File: config.mk
export PLATFORM = ihp-sg13g2
export DESIGN_NAME = pipe_rate_change_ctrl
export DESIGN_NICKNAME = d
export VERILOG_FILES = /design/src/rtl/pipe_rate_change_ctrl.sv
export SDC_FILE = /design/constraint.sdc
export NUM_CORES = 1
export LEC_CHECK = 0
export ABC_AREA = 0
export BUFFER_PORTS_ARGS = -buffer_cell sg13g2_buf_2
export CAP_MARGIN = 20
export CORE_ASPECT_RATIO = 1.75
export CORE_MARGIN = 20
export CORE_UTILIZATION = 25
export DETAILED_ROUTE_END_ITERATION = 6
export SYNTH_ARGS = -nofsm -noshare
export SYNTH_HDL_FRONTEND = slang
export SYNTH_SLANG_ARGS = --single-unit
File: constraint.sdc
create_clock -name pclk -period 1.1 [get_ports pclk]
set_input_delay 0.055 -clock pclk [delete_from_list [all_inputs] [get_ports pclk]]
set_output_delay 0.055 -clock pclk [all_outputs]
set_load 0.02 [all_outputs]
File: src/rtl/pipe_rate_change_ctrl.sv
// PIPE rate / PCLK change sequencer between the LTSSM and the PHY.
// Handles EIDLE, Rate/PCLKRate, PclkChangeOk/Ack, PhyStatus and timeout.
module pipe_rate_change_ctrl #(
  parameter int LANESNUMBER    = 16,
  parameter int MAX_GEN        = 1,
  parameter int GEN1_PIPEWIDTH = 8,
  parameter int GEN2_PIPEWIDTH = 8,
  parameter int GEN3_PIPEWIDTH = 8,
  parameter int GEN4_PIPEWIDTH = 8,
  parameter int GEN5_PIPEWIDTH = 8,
  parameter int EIDLE_CYCLES   = 8,
  parameter int TIMEOUT_CYCLES = 4096
) (
  input  logic                   pclk,
  input  logic                   reset_n,
  input  logic                   rate_req,
  input  logic [2:0]             target_gen,
  input  logic [LANESNUMBER-1:0] lane_mask,
  input  logic                   PclkChangeOk,
  input  logic [LANESNUMBER-1:0] PhyStatus,
  output logic [3:0]             Rate,
  output logic [4:0]             PCLKRate,
  output logic                   PclkChangeAck,
  output logic [1:0]             width,
  output logic                   tx_eidle_req,
  output logic                   busy,
  output logic                   rate_done,
  output logic                   rate_error,
  output logic [2:0]             cur_gen
);

  localparam int CMAX = (EIDLE_CYCLES > TIMEOUT_CYCLES) ?
                        EIDLE_CYCLES : TIMEOUT_CYCLES;
  localparam int CW = $clog2(CMAX + 1);

  localparam logic [CW-1:0] E_LAST = CW'(EIDLE_CYCLES - 1);
  localparam logic [CW-1:0] T_LAST = CW'(TIMEOUT_CYCLES - 1);
  localparam logic [CW-1:0] C_SAT  = '1;
  localparam logic [2:0]    MAXG   = 3'(MAX_GEN);

  localparam logic [LANESNUMBER-1:0] LANE0 = LANESNUMBER'(1);

  typedef enum logic [2:0] {
    S_IDLE,
    S_EIDLE,
    S_SETRATE,
    S_ACK,
    S_DONE
  } state_e;

  state_e                 state_q, state_d;
  logic [CW-1:0]          cnt_q, cnt_d, cnt_inc;
  logic [2:0]             tgt_q, tgt_d;
  logic [2:0]             gen_q, gen_d;
  logic [LANESNUMBER-1:0] mask_q, mask_d;
  logic [LANESNUMBER-1:0] sticky_q, sticky_d;
  logic                   done_q, done_d;
  logic                   err_q, err_d;
  logic [2:0]             drv_gen;
  logic                   in_flight;

  function automatic logic [1:0] wenc(input int w);
    case (w)
      16:      return 2'd1;
      32:      return 2'd2;
      default: return 2'd0;
    endcase
  endfunction

  function automatic logic [1:0] gen_w(input logic [2:0] g);
    case (g)
      3'd2:    return wenc(GEN2_PIPEWIDTH);
      3'd3:    return wenc(GEN3_PIPEWIDTH);
      3'd4:    return wenc(GEN4_PIPEWIDTH);
      3'd5:    return wenc(GEN5_PIPEWIDTH);
      default: return wenc(GEN1_PIPEWIDTH);
    endcase
  endfunction

  // State and datapath registers; reset aborts any change in flight
  always_ff @(posedge pclk or negedge reset_n) begin
    if (!reset_n) begin
      state_q  <= S_IDLE;
      cnt_q    <= '0;
      tgt_q    <= 3'd1;
      gen_q    <= 3'd1;
      mask_q   <= '0;
      sticky_q <= '0;
      done_q   <= 1'b0;
      err_q    <= 1'b0;
    end else begin
      state_q  <= state_d;
      cnt_q    <= cnt_d;
      tgt_q    <= tgt_d;
      gen_q    <= gen_d;
      mask_q   <= mask_d;
      sticky_q <= sticky_d;
      done_q   <= done_d;
      err_q    <= err_d;
    end
  end

  // Sequencer: next state, counters, sticky PhyStatus and result pulses
  always_comb begin
    state_d  = state_q;
    cnt_d    = cnt_q;
    tgt_d    = tgt_q;
    gen_d    = gen_q;
    mask_d   = mask_q;
    sticky_d = sticky_q;
    done_d   = 1'b0;
    err_d    = 1'b0;
    cnt_inc  = (cnt_q == C_SAT) ? cnt_q : cnt_q + 1'b1;
    unique case (state_q)
      S_IDLE: begin
        if (rate_req) begin
          if (target_gen == 3'd0 || target_gen > MAXG) begin
            err_d = 1'b1;
          end else if (target_gen == gen_q) begin
            done_d = 1'b1;
          end else begin
            tgt_d   = target_gen;
            mask_d  = (lane_mask == '0) ? LANE0 : lane_mask;
            cnt_d   = '0;
            state_d = S_EIDLE;
          end
        end
      end
      S_EIDLE: begin
        if (cnt_q >= E_LAST) begin
          cnt_d   = '0;
          state_d = S_SETRATE;
        end else begin
          cnt_d = cnt_inc;
        end
      end
      S_SETRATE: begin
        if (PclkChangeOk) begin
          cnt_d    = '0;
          sticky_d = '0;
          state_d  = S_ACK;
        end else if (cnt_q >= T_LAST) begin
          err_d   = 1'b1;
          state_d = S_IDLE;
        end else begin
          cnt_d = cnt_inc;
        end
      end
      S_ACK: begin
        sticky_d = sticky_q | PhyStatus;
        if (&(sticky_d | ~mask_q)) begin
          gen_d   = tgt_q;
          state_d = S_DONE;
        end else if (cnt_q >= T_LAST) begin
          err_d   = 1'b1;
          state_d = S_IDLE;
        end else begin
          cnt_d = cnt_inc;
        end
      end
      S_DONE: begin
        state_d = S_IDLE;
      end
      default: begin
        state_d = S_IDLE;
      end
    endcase
  end

  // PHY-facing rate follows the target only while the change is live
  always_comb begin
    in_flight = (state_q == S_SETRATE) || (state_q == S_ACK);
    drv_gen   = in_flight ? tgt_q : gen_q;
  end

  assign busy          = (state_q == S_EIDLE) || in_flight;
  assign tx_eidle_req  = busy;
  assign PclkChangeAck = (state_q == S_ACK);
  assign rate_done     = (state_q == S_DONE) || done_q;
  assign rate_error    = err_q;
  assign cur_gen       = gen_q;
  assign Rate          = {1'b0, drv_gen - 3'd1};
  assign PCLKRate      = {2'b00, drv_gen - 3'd1};
  assign width         = gen_w(drv_gen);

endmodule

; ---- Word level (Yosys, flattened, before mapping)
; Cells that the tools add are included.
[totals]
reg_bits = 56
input_bits = 39
output_inout_bits = 19
elab_cells = 76
[classes]
add_sub_neg = 2
n_lt_le_gt_ge = 3
n_eq_ne = 12
n_mux = 31
bitwise = 5
reduce_logical = 15
[op_table]
columns = op, count
row1 = 13-bit 2-to-1 mux, 8
row2 = 13-bit one-hot mux with 4 select lines, 1
row3 = 16-bit 2-to-1 mux, 2
row4 = 16-bit bitwise OR, 2
row5 = 16-bit one-hot mux with 2 select lines, 1
row6 = 3-bit 2-to-1 mux, 8
row7 = 17-bit AND reduction, 1
row8 = 16-bit zero test, 1
row9 = 16-bit NOT, 1
row10 = 16-bit AND reduction, 1
row11 = "13-bit by 1-bit adder with 13-bit output, second input constant", 1
row12 = "13-bit == test, second input constant", 1
row13 = "13-bit by 12-bit >= comparator with 1-bit output, second input constant", 1
row14 = "13-bit by 3-bit >= comparator with 1-bit output, second input constant", 1
row15 = "2-bit inequality test, second input constant", 6
row16 = 3-bit one-hot mux with 4 select lines, 1
row17 = 1-bit 2-to-1 mux, 9
row18 = 4-bit AND reduction, 2
row19 = "3-bit by 2-bit == test with 1-bit output, second input constant", 2
row20 = 3-bit zero test, 2
row21 = 5-bit AND reduction, 1
row22 = 1-bit logical OR, 4
row23 = 4-bit nonzero test, 1
row24 = "3-bit by 1-bit == test with 1-bit output, second input constant", 1
row25 = 8 further kinds, 9

; ---- Longest topological paths before layout
; Gate-level depths: netlist of the first run.
[logic_depth]
word_depth = 5
depth_mapped = 9
mapped_depth_nobuf = 7

; ---- Worst setup path after synthesis of the first run
; OpenSTA, ideal clock, no wires.
[synth_path]
path_kind = register -> register
startpoint = register gen_q[2], in the netlist cur_gen[2]
endpoint = register mask_q[12]
setup_ns = 0.122
arrival_ns = 1.067
required_time_ns = 0.978
slack_ns = -0.089
path_stages_with_launch = 6
path_buffers = 1
synth_period_minus_slack_ns = 1.189
path_cell_list = dfrbpq_1 xor2_1 nor3_1 nor4_1 buf_1 mux2_1
[synth_via]
elab_chain_len = 3
[synth_lines]
columns = element, line_no
row1 = "start, declared", 54  ; logic [2:0] gen_q, gen_d;
row2 = "start signal, assigned", 95  ; gen_q <= gen_d;
row3 = 3-bit == test, 119  ; end else if (target_gen == gen_q) begin
row4 = 1-bit NOT (no line), n/a
row5 = 4-bit AND reduction (no line), n/a
row6 = "end signal, assigned", 96  ; mask_q <= mask_d;
row7 = "end, declared", 55  ; logic [LANESNUMBER-1:0] mask_q, mask_d;
; No other way between the ends.
; A chain may end at the register's enable or synchronous reset.

; ---- Final worst setup path of the first run
[layout_path]
startpoint = register gen_q[2], in the netlist cur_gen[2]
endpoint = register cnt_q[8]
[layout_via]
elab_chain_len = 3
[layout_lines]
columns = element, line_no
row1 = 3-bit == test, 119
row2 = 2-bit inequality test (no line), n/a
row3 = 5-bit AND reduction (no line), n/a
row4 = "end signal, assigned", 93  ; cnt_q <= cnt_d;
row5 = "end, declared", 52  ; logic [CW-1:0] cnt_q, cnt_d, cnt_inc;
; No other way between the ends.

==> results.md, run 1 <==
- Total track usage: 0.0476
- Reported max-cap violation count: 0
- # Taps: 0
- Critical Path, Cell by Cell: xor2_1 -> nor4_2 -> nor3_2 -> buf_2 -> nand4_1 -> or3_1 -> a21oi_1
- Worst Path Class, Setup: flip-flop to flip-flop
- RSZ-0062 raised after global routing: true
- Worst path slowest cell: dfrbpq_2
- Routed vias: 2595
- Clock-pin transition on the worst setup and hold timing paths: around 30 ps
- Post-route cell area: ~6900 sq um
- DP HPWL: slightly above 9 mm
- Synth Instances: 289
- Post-synthesis sequential area ratio: 0.537
- First-pass GRT wire length: roughly 18 mm
- Fin crit share: 1.09
- Fin worst setup slack: -100 ps
- Yosys warns: 1
- CTS Buffer Depth: 2
- Synth-to-layout area growth: 35.6%
- Initial antenna violation count: 0
- Critical Path RT: ~1200 ps
- Xor and xnor area share after synthesis: 0.0170
- CP Launch Type: flip-flop
- H-tree Lvls: 3
- Fin Hold WS: between 70 and 80 ps
- Placed Cells: around 400
- Compound-Gate Fraction of Synth Area: 0.116
- Total placed instance area: 6130 sq um
- WL/cell: 25.8 microns
- Largest family of logic cells by synthesized area: simple AND/OR/NAND/NOR gates
- Metal4 WL: 489 microns
- Post-route DRC: 0
- Core area: approximately 20000 sq um
- Boundary pin count: 58
- Initial DRC count: 146
- Simple-gate share of the synthesized area: 0.200
- Hold Violations, Final: 0
- Initial Utilization: 0.257
- Failing checks: setup timing
- Gr ovfl total: 0
- Setup_tns: -2390 ps
- Largest net degree at the start of global routing: 9
- Ant. Diodes: 0
- CP peak stage delay: between 150 and 200 ps
- Fin cells: approximately 440
- CTS tree: built
- Metal3 Wirelength: between 4 and 5 mm
- Max-fanout violation count: 0
- Syn_area_per_cell: between 15 and 20 sq um
- Clk Latency, worst-skew pair: between 150 and 200 ps
- Pwr dens: around 1200 nW/um^2
- Clock root buffer: buf_8
- Yosys reg bits: 56
- Max IR drop VDD: 0.0111 V
- Post-synthesis mux area share: 0.0674
- Chip height: approximately 230 microns
- Tmin final: 1200 ps
- Mapped Area: around 5100 sq um
- Yosys cell types: 33
- # rows: 49
- Fraction of layout cells with a size suffix above 1: 0.287
- Vias in the first global route: between 2000 and 3000
- Most used DFF post-synth: dfrbpq_1
- Fin nets: approximately 470
- CP Max Fanout: 3
- Max-slew violation count: 0
- DRT Wirelength: ~11 mm
- Total CTS buffers: 9
- Critical Path End Type: flip-flop
- Final setup fails: 37
- Pre-CTS WS: -105 ps
- Die Area: ~34000 sq um
- # clock sinks: 56
- Hold Crit Class: primary input to flip-flop
- Outcome: finished with violations
- Final Skew: 4.05 ps
- Worst path arrival time: approximately 1300 ps
- Detail Route Antenna Nets: 0
- Router iterations before antenna repair: 4
- Routed vias/inst: approximately 5.9
- Slew headroom: 0.909
- Slew @ Worst Pin: around 230 ps
- Leak: about 860 nW
- Routability cong.: about 0.53
- Number of port buffers: between 50 and 60
- Die W: about 150 microns
- Metal2 WL: around 6.2 mm
- Fmax: 833 MHz
==> cells by family after synthesis <==
kind of cell	Yosys count
XOR/XNOR	6
multiplexers	19
AND/OR/NAND/NOR	107
flip-flops	56
buffers and inverters	42
other	1
AO/OA/AOI/OAI	58
==> report_power, final <==
part / switching, mW / total, mW / internal, mW
Combinational: 1.35 / 2.98 / 1.63
Sequential: 0.226 / 3.94 / 3.71
Clock: 0.494 / 1.17 / 0.674
==> routing by layer <==
metal   share of wire  vias to the layer above  track usage
Metal1              -                     1360            -
Metal3           0.41                       69       0.0698
Metal4          0.043                        0     0.000275
Metal2           0.54                     1166        0.127
Metal5              0                        -            0
==> final cells by class <==
class,instances,area (sq um)
tie cells,5,36.3
multi-input cells,190,2110
inverters,23,143
flip-flops and latches,56,2760
clock buffers,16,263
fillers,1298,13000
repair buffers,149,1620
==> layout by cell type, fill, tap and decap left out, types with 6 or more instances in the layout <==
cell type / netlist / final
buf_1: 13 / 68
and4_1: 7 / 7
dfrbpq_2: 0 / 10
a21oi_1: 12 / 10
a22oi_1: 26 / 26
inv_1: 21 / 21
dfrbpq_1: 56 / 46
buf_8: 2 / 30
nand2b_1: 7 / 6
nor2_1: 25 / 20
nor2b_1: 12 / 12
buf_4: 0 / 7
buf_2: 4 / 59
nand3_1: 10 / 10
o21ai_1: 15 / 15
mux2_1: 19 / 19
nor4_1: 7 / 6
==> synth_stat cells, types with 7 or more instances <==
cell	number	area (sq um)
a21oi_1	12	109
a22oi_1	26	282
and4_1	7	102
buf_1	13	94.3
dfrbpq_1	56	2740
inv_1	21	114
mux2_1	19	345
nand2_1	8	58.1
nand2b_1	7	63.5
nand3_1	10	90.7
nor2_1	25	181
nor2b_1	12	109
nor4_1	7	76.2
o21ai_1	15	136
==> metrics by stage <==
step	power [mW]	utilization
after floorplan	5.34	-
after global placement	6.18	0.308
after detailed placement	6.24	0.308
after CTS	7.62	0.330
after global routing	8.52	0.348
final	8.09	0.348
==> critical path: cells and delay by family (launching register included) <==
kind            cells  cell delay [ps]
simple gates        4              530
xor+xnor            1              150
buf+inv             1              130
compound gates      1               80
flops               1              190
==> timing repair <==
action / 4_1_cts / 5_1_grt
resized for setup: 9 / 44
pin swaps: 15 / 24
hold buffers: 0 / 0
setup endpoints to repair: 39 / 61
endpoints found under the hold margin: 0 / 0
setup buffers: 18 / 11
==> sequential cells by signal, summed over array words and instances, names as in the netlist <==
name and cells:
done_q 1, rate_error 1, cnt_q 13, tgt_q 3
sticky_q 16, mask_q 16, cur_gen 3, state_q 3
==> worst paths after layout <==
kind | cells after the start | slack, ps | to | from
hold / removal | 2 | 80 | mask_q[6] | lane_mask[6]
max in group asynchronous | 3 | 620 | done_q | reset_n
min in group asynchronous | 1 | 130 | mask_q[0] | reset_n
setup reg to reg | 7 | -100 | cnt_q[8] | cur_gen[2]
setup / recovery | 7 | -100 | cnt_q[8] | cur_gen[2]
hold reg to reg | 2 | 310 | sticky_q[0] | sticky_q[0]
No activity file was read; power rests on OpenSTA's default activity.
==> run 2: changes to the inputs <==
--- a/config.mk
+++ b/config.mk
@@ -12,6 +12,7 @@
 export CORE_MARGIN = 20
 export CORE_UTILIZATION = 25
 export DETAILED_ROUTE_END_ITERATION = 6
+export REMOVE_ABC_BUFFERS = 1
 export SYNTH_ARGS = -nofsm -noshare
 export SYNTH_HDL_FRONTEND = slang
 export SYNTH_SLANG_ARGS = --single-unit
==> run 2 against run 1 <==
Against the previous run:
- the flow still finishes with violations (setup timing)
- sequential power is essentially flat
- die area stayed put
- first-iteration DRC count is 2.7% lower
- critical path depth rose by 1
- via count is 1.1% higher
- power shrank 0.55%
- sequential share of layout area decreased by 0.33 points
- clock power shrank 9%
- cell count fell by 0.23%
- wire length increased by 4.3%
- critical endpoint is now cnt_q[3]
- worst hold slack improved by 1.7 ps
- maximum frequency shrank 5.1%
- highest routed layer unchanged
==> results.md, run 2 (synthesis results as in run 1) <==
- Worst Path Class, Setup: flip-flop to flip-flop
- Leak: about 860 nW
- # Taps: 0
- Post-route DRC: 0
- Vias in the first global route: around 2700
- DP HPWL: ~9.4 mm
- Clock-pin transition on the worst setup and hold timing paths: 30 ps
- CP peak stage delay: 200 ps
- Largest net degree at the start of global routing: 9
- # clock sinks: 56
- Reported max-cap violation count: 0
- Fmax: 791 MHz
- Initial DRC count: 142
- Fin Hold WS: a little under 80 ps
- Clk Latency, worst-skew pair: around 180 ps
- Die W: around 150 microns
- Max-slew violation count: 0
- Max IR drop VDD: between 0.01 and 0.015 V
- PnR Total Power: 8.04 mW
- Router iterations before antenna repair: 4
- Fin crit share: 1.15
- Final setup fails: 34
- First-pass GRT wire length: roughly 18 mm
- Final Skew: 4.92 ps
- WL/cell: 27.0 microns
- Number of port buffers: 52
- Fraction of layout cells with a size suffix above 1: 0.288
- Chip height: 229 microns
- Hold Violations, Final: 0
- Pwr dens: approximately 1200 nW/um^2
- Initial Utilization: 0.257
- Ant. Diodes: 0
- Worst path arrival time: between 1000 and 1500 ps
- Failing checks: setup timing
- Clock root buffer: buf_8
- Total CTS buffers: 9
- Hold Crit Class: primary input to flip-flop
- Die Area: around 34000 sq um
- Commonest non-fill, non-tap cell in the layout: buf_1
- Cts hold-fix bufs: 0
- Synth-to-layout area growth: 36.6%
- Slew @ Worst Pin: ~250 ps
- Max-fanout violation count: 0
- Fin worst setup slack: -165 ps
- Critical path's most frequent cell: buf_2
- Worst path slowest cell: nor3_2
- CP Launch Type: flip-flop
- R2r setup slk: -160 ps
- Gr ovfl total: 0
- # rows: 49
- DRT Wirelength: between 10 and 15 mm
- Critical Path RT: approximately 1200 ps
- CTS Buffer Depth: 2
- Critical Path End Type: flip-flop
- Detail Route Antenna Nets: 0
- RSZ-0062 raised after global routing: true
- Commonest cells after routing, fill and taps aside: 74 x buf_1, 58 x buf_2, 48 x dfrbpq_1
- Largest regs: mask_q: 16 flops, sticky_q: 16 flops, cnt_q: 13 flops
- CTS tree: built
- Routability cong.: ~0.52
- Routed vias: 2624
- Boundary pin count: slightly below 60
- Outcome: finished with violations
- Tmin final: roughly 1300 ps
- Core area: 19900 sq um
- Total track usage: 0.0491
- CP Max Fanout: 4
- H-tree Lvls: 3
- Initial antenna violation count: 0
- Fin nets: between 400 and 500
- Slew headroom: 0.899
- Routed vias/inst: roughly 6.0
- Critical Path, Cell by Cell: xnor2_1 -> nor4_2 -> nor3_2 -> buf_2 -> buf_2 -> nand2_2 -> o21ai_1 -> a21oi_1
## run 2: cell types whose count changed in the layout (fill, tap and decap cells not counted), moves of 3 or more
| cell | previous run | this run |
|---|---|---|
| buf_1 | 68 | 74 |
| buf_16 | 1 | 4 |
| buf_4 | 7 | 2 |
| buf_8 | 30 | 26 |
## run 2: final timing paths
check	from	endpoint	depth (start not counted)
min in group asynchronous	reset_n	sticky_q[0]	1
hold reg to reg	sticky_q[14]	sticky_q[14]	2
setup / recovery	cur_gen[0]	cnt_q[3]	8
setup reg to reg	cur_gen[0]	cnt_q[3]	8
max in group asynchronous	reset_n	cnt_q[9]	3
hold / removal	lane_mask[9]	mask_q[9]	2
## run 2: per-stage QoR
step / util / area, sq um / worst slack [ps] / cells / setup TNS [ps]
2_1_floorplan: - / 4960 / -1050 / 274 / -21980
3_3_place_gp: 0.313 / 6240 / -85.2 / 412 / -1260
3_5_place_dp: 0.313 / 6240 / -146 / 412 / -1500
4_1_cts: 0.338 / 6720 / -76.6 / 430 / -943
5_1_grt: 0.351 / 6980 / -210 / 438 / -4670
6_report: 0.351 / 6980 / -165 / 438 / -2430
## run 2: critical path, delay by kind of cell (launching register included)
family	cells	cell delay, ps
AND/OR/NAND/NOR	3	340
AO/OA/AOI/OAI	2	220
buffers and inverters	2	270
flip-flops	1	190
XOR/XNOR	1	130
## run 2: where the power goes
| part | internal (mW) | total, mW | switching (mW) |
|---|---|---|---|
| logic | 1.59 | 3.02 | 1.43 |
| registers | 3.72 | 3.96 | 0.233 |
| clock network | 0.602 | 1.07 | 0.471 |
| total | 5.91 | 8.04 | 2.13 |
## run 2: cell type report
cell class	instances	area, sq um
repair buffers	155	1670
flip-flops and latches	56	2760
inverters	23	143
multi-input cells	190	2160
clock buffers	9	212
fillers	1272	12900
tie cells	5	36.3
## run 2: what timing repair did
action | CTS | global route
endpoints found under the setup margin | 36 | 57
gates resized for setup | 29 | 33
pin swaps | 22 | 30
setup buffers | 9 | 10
endpoints found under the hold margin | 0 | 0
## run 2: routing by layer
layer | up-vias | wire length [microns] | GRT usage
Metal5 | - | 0 | 0
Metal2 | 1157 | 7010 | 0.140
Metal4 | 0 | 754 | 0.00675
Metal1 | 1363 | - | -
Metal3 | 104 | 4070 | 0.0608
==> run 3: changes to the inputs <==
--- a/config.mk
+++ b/config.mk
@@ -12,7 +12,9 @@
 export CORE_MARGIN = 20
 export CORE_UTILIZATION = 25
 export DETAILED_ROUTE_END_ITERATION = 6
+export PLACE_DENSITY = 0.43
 export REMOVE_ABC_BUFFERS = 1
+export SLEW_MARGIN = 20
 export SYNTH_ARGS = -nofsm -noshare
 export SYNTH_HDL_FRONTEND = slang
 export SYNTH_SLANG_ARGS = --single-unit
==> run 3 against run 2 <==
Against the previous run:
- the flow still finishes with violations (setup timing)
- clock power barely moved
- setup slack better by 90 ps
- highest routed layer is now Metal5
- critical endpoint is now cnt_q[11]
- via count down 2.1%
- worst hold slack worse by 1.6 ps
==> results.md, run 3 (synthesis results as in run 1) <==
- Detail Route Antenna Nets: 0
- Gr ovfl total: 0
- Max-slew violation count: 0
- CTS Buffer Depth: 2
- Reg2reg path depth: 9
- # clock sinks: 56
- RSZ-0062 raised after global routing: true
- Max-fanout violation count: 0
- Final core utilization: 0.351
- Worst Path Buf+Inv: 3
- Routed vias: between 2000 and 3000
- Crit-path leading delay family: simple AND/OR/NAND/NOR gates
- # Taps: 0
- Max IR drop VDD: approximately 0.014 V
- Pwr dens: 1120 nW/um^2
- Router iterations before antenna repair: 4
- DP HPWL: about 9.3 mm
- Hold Crit Class: primary input to flip-flop
- Tmin final: roughly 1200 ps
- CP Max Fanout: 8
- Fraction of layout cells with a size suffix above 1: 0.293
- Critical Path, Cell by Cell: xor2_1 -> nor4_2 -> nor3_2 -> buf_8 -> buf_1 -> and2_1 -> nand3_1 -> buf_1 -> o21ai_1
- Hold Violations, Final: 0
- Fmax: approximately 850 MHz
- Clock-pin transition on the worst setup and hold timing paths: 30 ps
- Die W: between 100 and 150 microns
- Worst Setup SP: cur_gen[1]
- Core area: ~20000 sq um
- Cts hold-fix bufs: 0
- Number of port buffers: 52
- Total track usage: 0.0495
- Commonest non-fill, non-tap cell in the layout: buf_1
- Reg2reg start: cur_gen[1]
- Slew headroom: 0.897
- CP peak stage delay: between 150 and 200 ps
- Fin crit share: 1.07
- Total CTS buffers: 9
- Fin worst setup slack: -74.5 ps
- Largest net degree at the start of global routing: 9
- Chip height: ~230 microns
- Outcome: finished with violations
- Post-route cell area: ~7000 sq um
- Critical Path End: cnt_q[11]
- Fin nets: roughly 480
- Placed Cells: roughly 410
- Post-route DRC: 0
- Ant. Diodes: 0
- Reported max-cap violation count: 0
- Initial Utilization: 0.257
- Final Skew: roughly 3.3 ps
- Levels on crit path: 9
- Critical Path End Type: flip-flop
- Die Area: about 34000 sq um
- Clk Latency, worst-skew pair: around 180 ps
- Slew @ Worst Pin: about 260 ps
- Worst path arrival time: roughly 1200 ps
- Pre-CTS WS: -135 ps
- Fillers: between 1000 and 1500
- Critical path's most frequent cell: buf_1
- Routability cong.: between 0.5 and 0.6
- Fin cells: 440
- Leak: 843 nW
- Boundary pin count: 58
- CP Launch Type: flip-flop
- Initial DRC count: a little over 100
- Worst Path Class, Setup: flip-flop to flip-flop
- Worst Hold Path Cells: 2
- Worst path slowest cell: dfrbpq_1
- Total placed instance area: approximately 6100 sq um
- Initial antenna violation count: 0
- Vias in the first global route: between 2000 and 3000
- Fin Hold WS: ~75 ps
- WL/cell: between 20 and 30 microns
- Synth-to-layout area growth: 36.7%
- R2r setup slk: -70 ps
- CTS tree: built
- Worst R2R End: cnt_q[11]
- Critical Path RT: 1160 ps
- Commonest cells after routing, fill and taps aside: 75 x buf_1, 56 x buf_2, 47 x dfrbpq_1
- Largest regs: mask_q: 16 flops, sticky_q: 16 flops, cnt_q: 13 flops
- H-tree Lvls: 3
- Failing checks: setup timing
- First-pass GRT wire length: 18.3 mm
- DRT Wirelength: 11.8 mm
- Final setup fails: 29
- # rows: 49
- Clock root buffer: buf_8
- Routed vias/inst: 5.84
-- run 3: changes by cell type in the layout (fill, tap and decap cells not counted), sizes merged --
cell,previous run,this run
buf,164,166
-- run 3: how the worst min path moves through the flow --
stage	startpoint	to	slack, ps
final	lane_mask[4]	mask_q[4]	80
after global routing	lane_mask[12]	mask_q[12]	60
after CTS	PhyStatus[8]	sticky_q[8]	60
after detailed placement	lane_mask[6]	mask_q[6]	250
after global placement	lane_mask[7]	mask_q[7]	250
after floorplan	reset_n	cnt_q[0]	150
-- run 3: area by class of cell --
cell class	count	area, sq um	area share
tie cells	5	36.3	0.00519
flip-flops and latches	56	2760	0.395
inverters	23	143	0.0205
clock buffers	9	212	0.0304
repair buffers	157	1670	0.239
multi-input cells	190	2170	0.311
-- run 3: routing by layer --
| metal | track usage | part of all wire | vias to the layer above | routed length (microns) |
|---|---|---|---|---|
| Metal1 | - | - | 1364 | - |
| Metal2 | 0.138 | 0.59 | 1174 | 6970 |
| Metal5 | 0 | 0.00051 | - | 6 |
| Metal4 | 0 | 0.0088 | 2 | 103 |
| Metal3 | 0.0685 | 0.40 | 30 | 4690 |
-- run 3: through the flow --
| stage | power [mW] | setup TNS, ps |
|---|---|---|
| after floorplan | 5.17 | -21980 |
| after global placement | 6.26 | -2240 |
| after detailed placement | 6.28 | -3140 |
| after CTS | 7.69 | -1020 |
| after global routing | 8.30 | -3370 |
| final | 7.86 | -814 |
-- run 3: timing repair --
action	4_1_cts	5_1_grt
gates resized for setup	41	31
endpoints found under the setup margin	55	54
pin swaps	36	23
setup buffers	16	9
-- run 3: where the power goes --
part	switching (mW)	internal, mW	total, mW
sequential	0.230	3.72	3.95
combinational	1.34	1.47	2.81
clock	0.499	0.603	1.10
total	2.07	5.79	7.86
